--- src/rtl/axi_read_slave.sv ---
// AXI3 read-only slave in front of a registered-read word memory.
// One burst at a time; each beat is fetched, captured, then presented on R.
// Error bursts (DECERR/SLVERR) keep the same beat timing but never touch memory.
module axi_read_slave #(
  parameter int DATA_W = 32,
  parameter int MEM_AW = 7
) (
  input  logic              ACLK,
  input  logic              ARESETn,
  input  logic [3:0]        ARID,
  input  logic [31:0]       ARADDR,
  input  logic [3:0]        ARLEN,
  input  logic [2:0]        ARSIZE,
  input  logic [1:0]        ARBURST,
  input  logic [1:0]        ARLOCK,
  input  logic [3:0]        ARCACHE,
  input  logic [2:0]        ARPROT,
  input  logic              ARVALID,
  output logic              ARREADY,
  output logic [3:0]        RID,
  output logic [DATA_W-1:0] RDATA,
  output logic [1:0]        RRESP,
  output logic              RLAST,
  output logic              RVALID,
  input  logic              RREADY,
  output logic              mem_ren,
  output logic [MEM_AW-1:0] mem_raddr,
  input  logic [DATA_W-1:0] mem_rdata
);

  typedef enum logic [1:0] {IDLE, FETCH, CAPT, SEND} state_t;

  localparam logic [1:0] RESP_OKAY   = 2'b00;
  localparam logic [1:0] RESP_SLVERR = 2'b10;
  localparam logic [1:0] RESP_DECERR = 2'b11;
  localparam logic [1:0] BURST_FIXED = 2'b00;
  localparam logic [1:0] BURST_INCR  = 2'b01;
  localparam logic [1:0] BURST_WRAP  = 2'b10;

  state_t              state_q, state_d;
  logic [3:0]          id_q, id_d;
  logic [MEM_AW-1:0]   addr_q, addr_d;
  logic [3:0]          len_q, len_d;
  logic [1:0]          burst_q, burst_d;
  logic [3:0]          beat_q, beat_d;
  logic [1:0]          resp_q, resp_d;
  logic [DATA_W-1:0]   rdata_q, rdata_d;

  logic [1:0]          ar_resp;
  logic                last_beat;
  logic [MEM_AW-1:0]   addr_inc;
  logic [MEM_AW-1:0]   wrap_mask;
  logic [MEM_AW-1:0]   addr_next;

  // Lock/cache/protection attributes and the byte offset carry no meaning here.
  logic unused_inputs;
  assign unused_inputs = ^{ARLOCK, ARCACHE, ARPROT, ARADDR[1:0]};

  // Response for the incoming request: out-of-range address beats any slave error.
  always_comb begin
    ar_resp = RESP_OKAY;
    if (ARADDR[31:MEM_AW+2] != '0) begin
      ar_resp = RESP_DECERR;
    end else if ((ARSIZE > 3'b010) || (ARBURST == 2'b11) ||
                 ((ARBURST == BURST_WRAP) && (ARLEN != 4'd1) && (ARLEN != 4'd3) &&
                  (ARLEN != 4'd7) && (ARLEN != 4'd15))) begin
      ar_resp = RESP_SLVERR;
    end
  end

  // Next word address; for WRAP the legal lengths (1,3,7,15) double as the low-bit mask.
  always_comb begin
    addr_inc  = addr_q + MEM_AW'(1);
    wrap_mask = MEM_AW'(len_q);
    addr_next = addr_inc;
    case (burst_q)
      BURST_FIXED: addr_next = addr_q;
      BURST_INCR:  addr_next = addr_inc;
      BURST_WRAP:  addr_next = (addr_q & ~wrap_mask) | (addr_inc & wrap_mask);
      default:     addr_next = addr_q;
    endcase
  end

  assign last_beat = (beat_q == len_q);

  // Burst sequencer: accept AR, then FETCH -> CAPT -> SEND per beat.
  always_comb begin
    state_d = state_q;
    id_d    = id_q;
    addr_d  = addr_q;
    len_d   = len_q;
    burst_d = burst_q;
    beat_d  = beat_q;
    resp_d  = resp_q;
    rdata_d = rdata_q;
    case (state_q)
      IDLE: begin
        if (ARVALID) begin
          id_d    = ARID;
          addr_d  = ARADDR[MEM_AW+1:2];
          len_d   = ARLEN;
          burst_d = ARBURST;
          beat_d  = '0;
          resp_d  = ar_resp;
          state_d = FETCH;
        end
      end
      FETCH: state_d = CAPT;
      CAPT: begin
        rdata_d = (resp_q == RESP_OKAY) ? mem_rdata : '0;
        state_d = SEND;
      end
      SEND: begin
        if (RREADY) begin
          if (last_beat) begin
            state_d = IDLE;
          end else begin
            beat_d  = beat_q + 4'd1;
            addr_d  = addr_next;
            state_d = FETCH;
          end
        end
      end
      default: state_d = IDLE;
    endcase
  end

  // State and burst context registers.
  always_ff @(posedge ACLK or negedge ARESETn) begin
    if (!ARESETn) begin
      state_q <= IDLE;
      id_q    <= '0;
      addr_q  <= '0;
      len_q   <= '0;
      burst_q <= '0;
      beat_q  <= '0;
      resp_q  <= '0;
      rdata_q <= '0;
    end else begin
      state_q <= state_d;
      id_q    <= id_d;
      addr_q  <= addr_d;
      len_q   <= len_d;
      burst_q <= burst_d;
      beat_q  <= beat_d;
      resp_q  <= resp_d;
      rdata_q <= rdata_d;
    end
  end

  // ARREADY is gated by reset so it reads 0 while held in reset, 1 right after release.
  assign ARREADY   = (state_q == IDLE) && ARESETn;
  assign RVALID    = (state_q == SEND);
  assign RLAST     = (state_q == SEND) && last_beat;
  assign RID       = id_q;
  assign RDATA     = rdata_q;
  assign RRESP     = resp_q;
  assign mem_ren   = (state_q == FETCH) && (resp_q == RESP_OKAY);
  assign mem_raddr = addr_q;

  logic unused_resp_consts;
  assign unused_resp_consts = ^{RESP_SLVERR, RESP_DECERR};

endmodule

--- config.mk ---
export PLATFORM = ihp-sg13g2
export DESIGN_NAME = axi_read_slave
export DESIGN_NICKNAME = d
export VERILOG_FILES = /design/src/rtl/axi_read_slave.sv
export SDC_FILE = /design/constraint.sdc
export NUM_CORES = 1
export LEC_CHECK = 0
export BUFFER_PORTS_ARGS = -buffer_cell sg13g2_buf_2
export CAP_MARGIN = 10
export CORE_UTILIZATION = 36
export DETAILED_ROUTE_END_ITERATION = 10
export GPL_ROUTABILITY_DRIVEN = 1
export SYNTH_ARGS = -nofsm -noshare
export SYNTH_HDL_FRONTEND = slang
export SYNTH_SLANG_ARGS = --single-unit
--- constraint.sdc ---
create_clock -name ACLK -period 2.25 [get_ports ACLK]
set_input_delay 0.45 -clock ACLK [delete_from_list [all_inputs] [get_ports ACLK]]
set_output_delay 0.45 -clock ACLK [all_outputs]
set_load 0.005 [all_outputs]
==> impl_metrics.env, run 1 <==
export IMPL_clock_latency_ns=0.32
export IMPL_finalCritPeriodShare_pct=71.24
export IMPL_path_max_fanout=7
export IMPL_reg2reg_to="RDATA[2]$_DFFE_PN0P_"
export IMPL_drv_fanout=1
export IMPL_cts_setup_buffers=0
export IMPL_leakage_uw=0.4226
export IMPL_drt_iter0_drc=98
export IMPL_fin_nets=504
export IMPL_synthDistinctLibCells=33
export IMPL_netlist_instances=257
export IMPL_drv_cap=0
export IMPL_io_buffers=127
export IMPL_multi_input_area_um2=1640
export IMPL_cts_buffer_depth=2
export IMPL_pwr_density_cell_nw_per_um2=522.2
export IMPL_cp_required_ns=1.80
export IMPL_taps=0
export IMPL_synthToLayoutAreaGrowth_pct=34.74
export IMPL_hold_class="in -> reg"
export IMPL_r2r_slack_ns=0.87
export IMPL_crit_path_start="beat_q[0]$_DFFE_PN0P_"
export IMPL_grt_start_max_net_pins=17
export IMPL_via_per_inst=5.587
export IMPL_finalClockSkew_ns=0.001678
export IMPL_fin_crit_ns=1.603
export IMPL_finalMaxSlewViolations=0
export IMPL_dieArea_um2=22410
export IMPL_design_area_um2=6383
export IMPL_violations="max-fanout violations"
export IMPL_postPlaceCellArea_um2=5953
export IMPL_ys_warn_count=1
export IMPL_ctsHtreeMaxLevel=4
export IMPL_post_cts_resized=0
export IMPL_rsz0062_at_grt="false"
export IMPL_crit_type="reg -> out"
export IMPL_initial_utilization_pct=37.83
export IMPL_drc=0
export IMPL_setup_viol=0
export IMPL_cp_end_kind="output pin"
export IMPL_seq_area_frac_synth_pct=58.96
export IMPL_whs_ns=0.3018
export IMPL_synth_nets=347
export IMPL_cp_start_kind="flip-flop"
export IMPL_numCtsBuffers=17
export IMPL_num_vias=2341
export IMPL_reg2regPathDepth=6
export IMPL_status="finished with violations"
export IMPL_die_h_um=149.7
export IMPL_cts_tree="done"
export IMPL_coreArea_um2=12520
export IMPL_syn_area_per_cell_um2=18.43
export IMPL_drtAntennaViolNets=0
export IMPL_worst_pin_slew_ns=0.2746
export IMPL_ys_ff_latch=57
export IMPL_antennaDiodeCount=0
export IMPL_rr_startpoint="state_q[1]$_DFFE_PN0P_"
export IMPL_num_io_pins=139
export IMPL_slew_headroom_pct=89.05
export IMPL_place_gp_congestion=0.6291
export IMPL_synth_flop_cell="dfrbpq_1"
export IMPL_ctsHoldBuffers=0
export IMPL_setup_ws_ns=0.6472
export IMPL_dieWidth_um=149.7
export IMPL_n_fill_cell=723
export IMPL_root_buffer="buf_4"
export IMPL_ir_drop_uv=6952
export IMPL_grt_antenna_before_repair=0
export IMPL_firstDrtPassIters=4
export IMPL_seq_area_um2=2792
export IMPL_finalHoldViolCount=0
export IMPL_clk_pin_slew_worst_paths_ns=0.03
export IMPL_crit_arrival_ns=1.15
export IMPL_tns_ns=0
export IMPL_overflow=0
export IMPL_wire_per_inst_um=26.17
export IMPL_core_rowCount=29
export IMPL_fmax_ghz=0.6239
export IMPL_syn_area_um2=4737
export IMPL_grt_total_usage_pct=6.720
export IMPL_synth_top_area_cell="dfrbpq_1"
export IMPL_drive_gt1_share_pct=36.99
export IMPL_cts_sinks=57
export IMPL_dp_slack_ns=0.8307
export IMPL_synth_area_leaders="dfrbpq_1, a22oi_1, inv_1"
export IMPL_dp_hpwl_mm=8.772
export IMPL_grt_pass1_vias=2484
export IMPL_yosysTopAreaCellShare_pct=58.96
export IMPL_drt_wl_total_mm=10.97
export IMPL_grt_pass1_wl_mm=16.62
export IMPL_crit_path_end="RLAST"
sequential cells by signal, indices dropped and copies added (netlist names):
signal,flops
beat_q,4
mem_raddr,7
len_q,4
RID,4
RDATA,32
state_q,2
burst_q,2
RRESP,2
synth_stat cells, types with 2 or more instances:
library cell	number
dfrbpq_1	57
a22oi_1	38
inv_1	38
o21ai_1	16
a21oi_1	12
mux2_1	11
nand2_1	10
buf_1	8
and2_1	7
nor2_1	7
nand4_1	6
nor4_1	6
a21o_1	5
nand2b_1	4
nand3_1	4
nor2b_1	4
nor3_1	4
xor2_1	4
nand2_2	2
metal layers:
layer / wire [um] / track usage (%) / part of all wire [%] / vias to the layer above
Metal1: - / - / - / 1267
Metal2: 5780 / 16.73 / 53 / 1038
Metal3: 4974 / 10.74 / 45 / 36
Metal4: 212 / 0.06166 / 1.9 / 0
Metal5: 0 / 0 / 0 / -
cells by family (layout without fill, tap and decap cells):
logic type | count (synthesis) | after routing | synth area share (%)
AO/OA/AOI/OAI | 72 | 72 | 15.72
XOR/XNOR | 4 | 4 | 1.226
buffers and inverters | 49 | 211 | 6.436
flip-flops | 57 | 57 | 58.96
multiplexers | 12 | 12 | 4.636
AND/OR/NAND/NOR | 63 | 63 | 13.03
how the worst min path moves through the flow:
stage,startpoint,to,cells past startpoint
2_1_floorplan,mem_raddr[3]$_DFFE_PN0P_,mem_raddr[3]$_DFFE_PN0P_,2
3_3_place_gp,mem_raddr[6]$_DFFE_PN0P_,mem_raddr[6]$_DFFE_PN0P_,2
3_5_place_dp,mem_raddr[3]$_DFFE_PN0P_,mem_raddr[3]$_DFFE_PN0P_,2
4_1_cts,mem_rdata[21],RDATA[21]$_DFFE_PN0P_,3
5_1_grt,mem_rdata[17],RDATA[17]$_DFFE_PN0P_,3
6_report,mem_rdata[29],RDATA[29]$_DFFE_PN0P_,3
cell usage in the layout (no fill, tap or decap), drive strengths merged:
master,synthesis,final
buf,10,165
dfrbpq,57,57
inv,39,46
a22oi,38,38
o21ai,16,16
a21oi,12,12
mux2,12,12
nand2,12,12
nor2,8,8
and2,7,7
nor4,7,7
nand4,6,6
a21o,5,5
nor2b,5,5
nor3,5,5
xor2,4,4
nand3,4,4
nand2b,4,4
or4,1,1
and3,1,1
and4,1,1
nand3b,1,1
a221oi,1,1
or3,1,1
cell type report:
type | instances | area share [%]
repair buffers | 148 | 20.47
clock buffers | 17 | 6.140
multi-input cells | 151 | 25.70
inverters | 39 | 3.354
clock inverters | 7 | 0.5969
flip-flops and latches | 57 | 43.75
critical path, stage by stage (launching register included):
cell and delay, ns:
dfrbpq_1 0.23, xor2_1 0.13, nor4_2 0.24, and2_1 0.15, buf_2 0.08
per-stage QoR:
stage	total power, uW	utilization [%]	cells
after global routing	3520	50.97	419
after CTS	3367	50.97	419
final	3333	50.97	419
after floorplan	2255	-	257
after global placement	2496	47.54	395
after detailed placement	2518	47.54	395
power breakdown:
group | internal (uW) | switching, uW
Clock | 543 | 295
Sequential | 1630 | 128
Combinational | 359 | 374
Total | 2540 | 797
Power figures use the tool's default switching activity.
==> run 2, diff against run 1 <==
==> constraint.sdc (replaced) <==
create_clock -name ACLK -period 1.6 [get_ports ACLK]
set_input_delay 0.32 -clock ACLK [delete_from_list [all_inputs] [get_ports ACLK]]
set_output_delay 0.32 -clock ACLK [all_outputs]
set_load 0.005 [all_outputs]
==> run 2 against run 1 <==
The run still ends with max-fanout violations unresolved. Routed wire length increased by 0.19%. Non-clock buffer count increased by 11. Clock skew increased by 0.0015 ns. Power increased by 42%. Critical path depth increased by 1.
==> impl_metrics.env, run 2 (synthesized netlist as in run 1, its figures left out) <==
export IMPL_finalMaxSlewViolations=0
export IMPL_design_area_um2=6463
export IMPL_tns_ns=0
export IMPL_via_per_inst=5.572
export IMPL_cts_buffer_depth=2
export IMPL_drc=0
export IMPL_clock_latency_ns=0.33
export IMPL_whs_ns=0.1655
export IMPL_finalPower_uw=4746
export IMPL_grt_pass1_vias=2546
export IMPL_reg2reg_to="beat_q[0]$_DFFE_PN0P_"
export IMPL_firstDrtPassIters=4
export IMPL_num_io_pins=139
export IMPL_root_buffer="buf_4"
export IMPL_crit_type="reg -> out"
export IMPL_io_buffers=127
export IMPL_drv_cap=0
export IMPL_seq_area_um2=2792
export IMPL_initial_utilization_pct=37.83
export IMPL_violations="max-fanout violations"
export IMPL_coreArea_um2=12520
export IMPL_dieWidth_um=149.7
export IMPL_die_h_um=149.7
export IMPL_slew_headroom_pct=88.89
export IMPL_finalCritPeriodShare_pct=90.83
export IMPL_pwr_density_cell_nw_per_um2=734.4
export IMPL_r2r_slack_ns=0.38
export IMPL_num_vias=2396
export IMPL_dp_hpwl_mm=8.781
export IMPL_n_fill_cell=734
export IMPL_final_cell_mix="buf_2, dfrbpq_1, inv_1"
export IMPL_leakage_uw=0.4175
export IMPL_core_rowCount=29
export IMPL_status="finished with violations"
export IMPL_crit_chain="xor2_1 -> nor4_2 -> buf_1 -> and2_1 -> buf_2"
export IMPL_clk_pin_slew_worst_paths_ns=0.03
export IMPL_drv_fanout=1
export IMPL_crit_arrival_ns=1.13
export IMPL_hold_start="mem_rdata[21]"
export IMPL_overflow=0
export IMPL_path_max_fanout=5
export IMPL_finalHoldViolCount=0
export IMPL_drtAntennaViolNets=0
export IMPL_reg2regPathDepth=7
export IMPL_drt_iter0_drc=88
export IMPL_ctsHoldBuffers=0
export IMPL_hold_path_depth=3
export IMPL_final_common_cell="buf_2"
export IMPL_ctsHtreeMaxLevel=4
export IMPL_wire_per_inst_um=25.55
export IMPL_taps=0
export IMPL_instances_no_fill=430
export IMPL_finalClockSkew_ns=0.003153
export IMPL_grt_start_max_net_pins=17
export IMPL_setup_viol=0
export IMPL_dp_cells=399
export IMPL_worst_pin_slew_ns=0.2785
export IMPL_cts_tree="done"
export IMPL_rsz0062_at_grt="false"
export IMPL_cp_slowest_stage_delay_ns=0.22
export IMPL_numCtsBuffers=17
export IMPL_place_gp_congestion=0.6072
export IMPL_slowest_stage="dfrbpq_1"
export IMPL_drive_gt1_share_pct=36.05
export IMPL_grt_total_usage_pct=6.770
export IMPL_fin_nets=515
export IMPL_hold_class="in -> reg"
export IMPL_grt_pass1_wl_mm=16.57
export IMPL_cp_start_kind="flip-flop"
export IMPL_ir_drop_uv=7204
export IMPL_post_cts_resized=0
export IMPL_grt_antenna_before_repair=0
export IMPL_postPlaceCellArea_um2=5982
export IMPL_cp_required_ns=1.28
export IMPL_multi_input_area_um2=1640
export IMPL_antennaDiodeCount=0
export IMPL_largest_reg_flops=32
export IMPL_fin_crit_ns=1.453
export IMPL_cp_end_kind="output pin"
export IMPL_drt_wl_total_mm=10.99
export IMPL_dieArea_um2=22410
export IMPL_synthToLayoutAreaGrowth_pct=36.42
export IMPL_fmax_ghz=0.6881
export IMPL_rr_startpoint="beat_q[2]$_DFFE_PN0P_"
export IMPL_whs_endpoint="RDATA[21]$_DFFE_PN0P_"
export IMPL_cts_sinks=57
-- run 2: changes by cell type in the layout (fill, tap and decap cells not counted) --
cell	before	now
buf_1	20	31
-- run 2: power breakdown --
part           internal (uW)  switching (uW)
clock                    764             411
sequential              2300             179
combinational            540             554
total                   3600            1140
-- run 2: how the worst max path moves through the flow --
stage | from | cells past startpoint | end | slack, ns
4_1_cts | state_q[1]$_DFFE_PN0P_ | 4 | RVALID | 0.10
3_3_place_gp | beat_q[0]$_DFFE_PN0P_ | 5 | RLAST | 0.34
6_report | beat_q[2]$_DFFE_PN0P_ | 5 | RLAST | 0.15
5_1_grt | beat_q[2]$_DFFE_PN0P_ | 5 | RLAST | 0.04
3_5_place_dp | beat_q[0]$_DFFE_PN0P_ | 5 | RLAST | 0.34
2_1_floorplan | beat_q[0]$_DFFE_PN0P_ | 4 | RLAST | 0.56
-- run 2: layer usage --
metal / GRT usage [%] / wire length [um] / share of wire (%)
Metal2: 16.24 / 5680 / 52
Metal4: 0.08222 / 142 / 1.3
Metal3: 11.28 / 5165 / 47
Metal5: 0 / 0 / 0
-- run 2: repair_timing --
item,4_1_cts,5_1_grt
pin swaps,1,1
cloned,0,0
setup buffers,1,6
setup endpoints to repair,1,1
-- run 2: area by class of cell --
| cell class | count | area share [%] |
|---|---|---|
| sequential | 57 | 43.21 |
| multi-input combinational | 151 | 25.38 |
| timing repair buffer | 159 | 21.45 |
| clock buffer | 17 | 6.064 |
| inverter | 39 | 3.313 |
| clock inverter | 7 | 0.5896 |
-- run 2: worst max-delay path: cells and delay by family, from the launching register on --
family	cells	cell delay (ns)
buf+inv	2	0.20
xor+xnor	1	0.12
flops	1	0.22
simple gates	2	0.26
-- run 2: stage by stage --
step           utilization, %  setup slack [ns]
2_1_floorplan               -            0.5553
3_3_place_gp            47.77            0.3373
3_5_place_dp            47.77            0.3359
4_1_cts                 51.26            0.1025
5_1_grt                 51.61           0.04441
6_report                51.61            0.1468
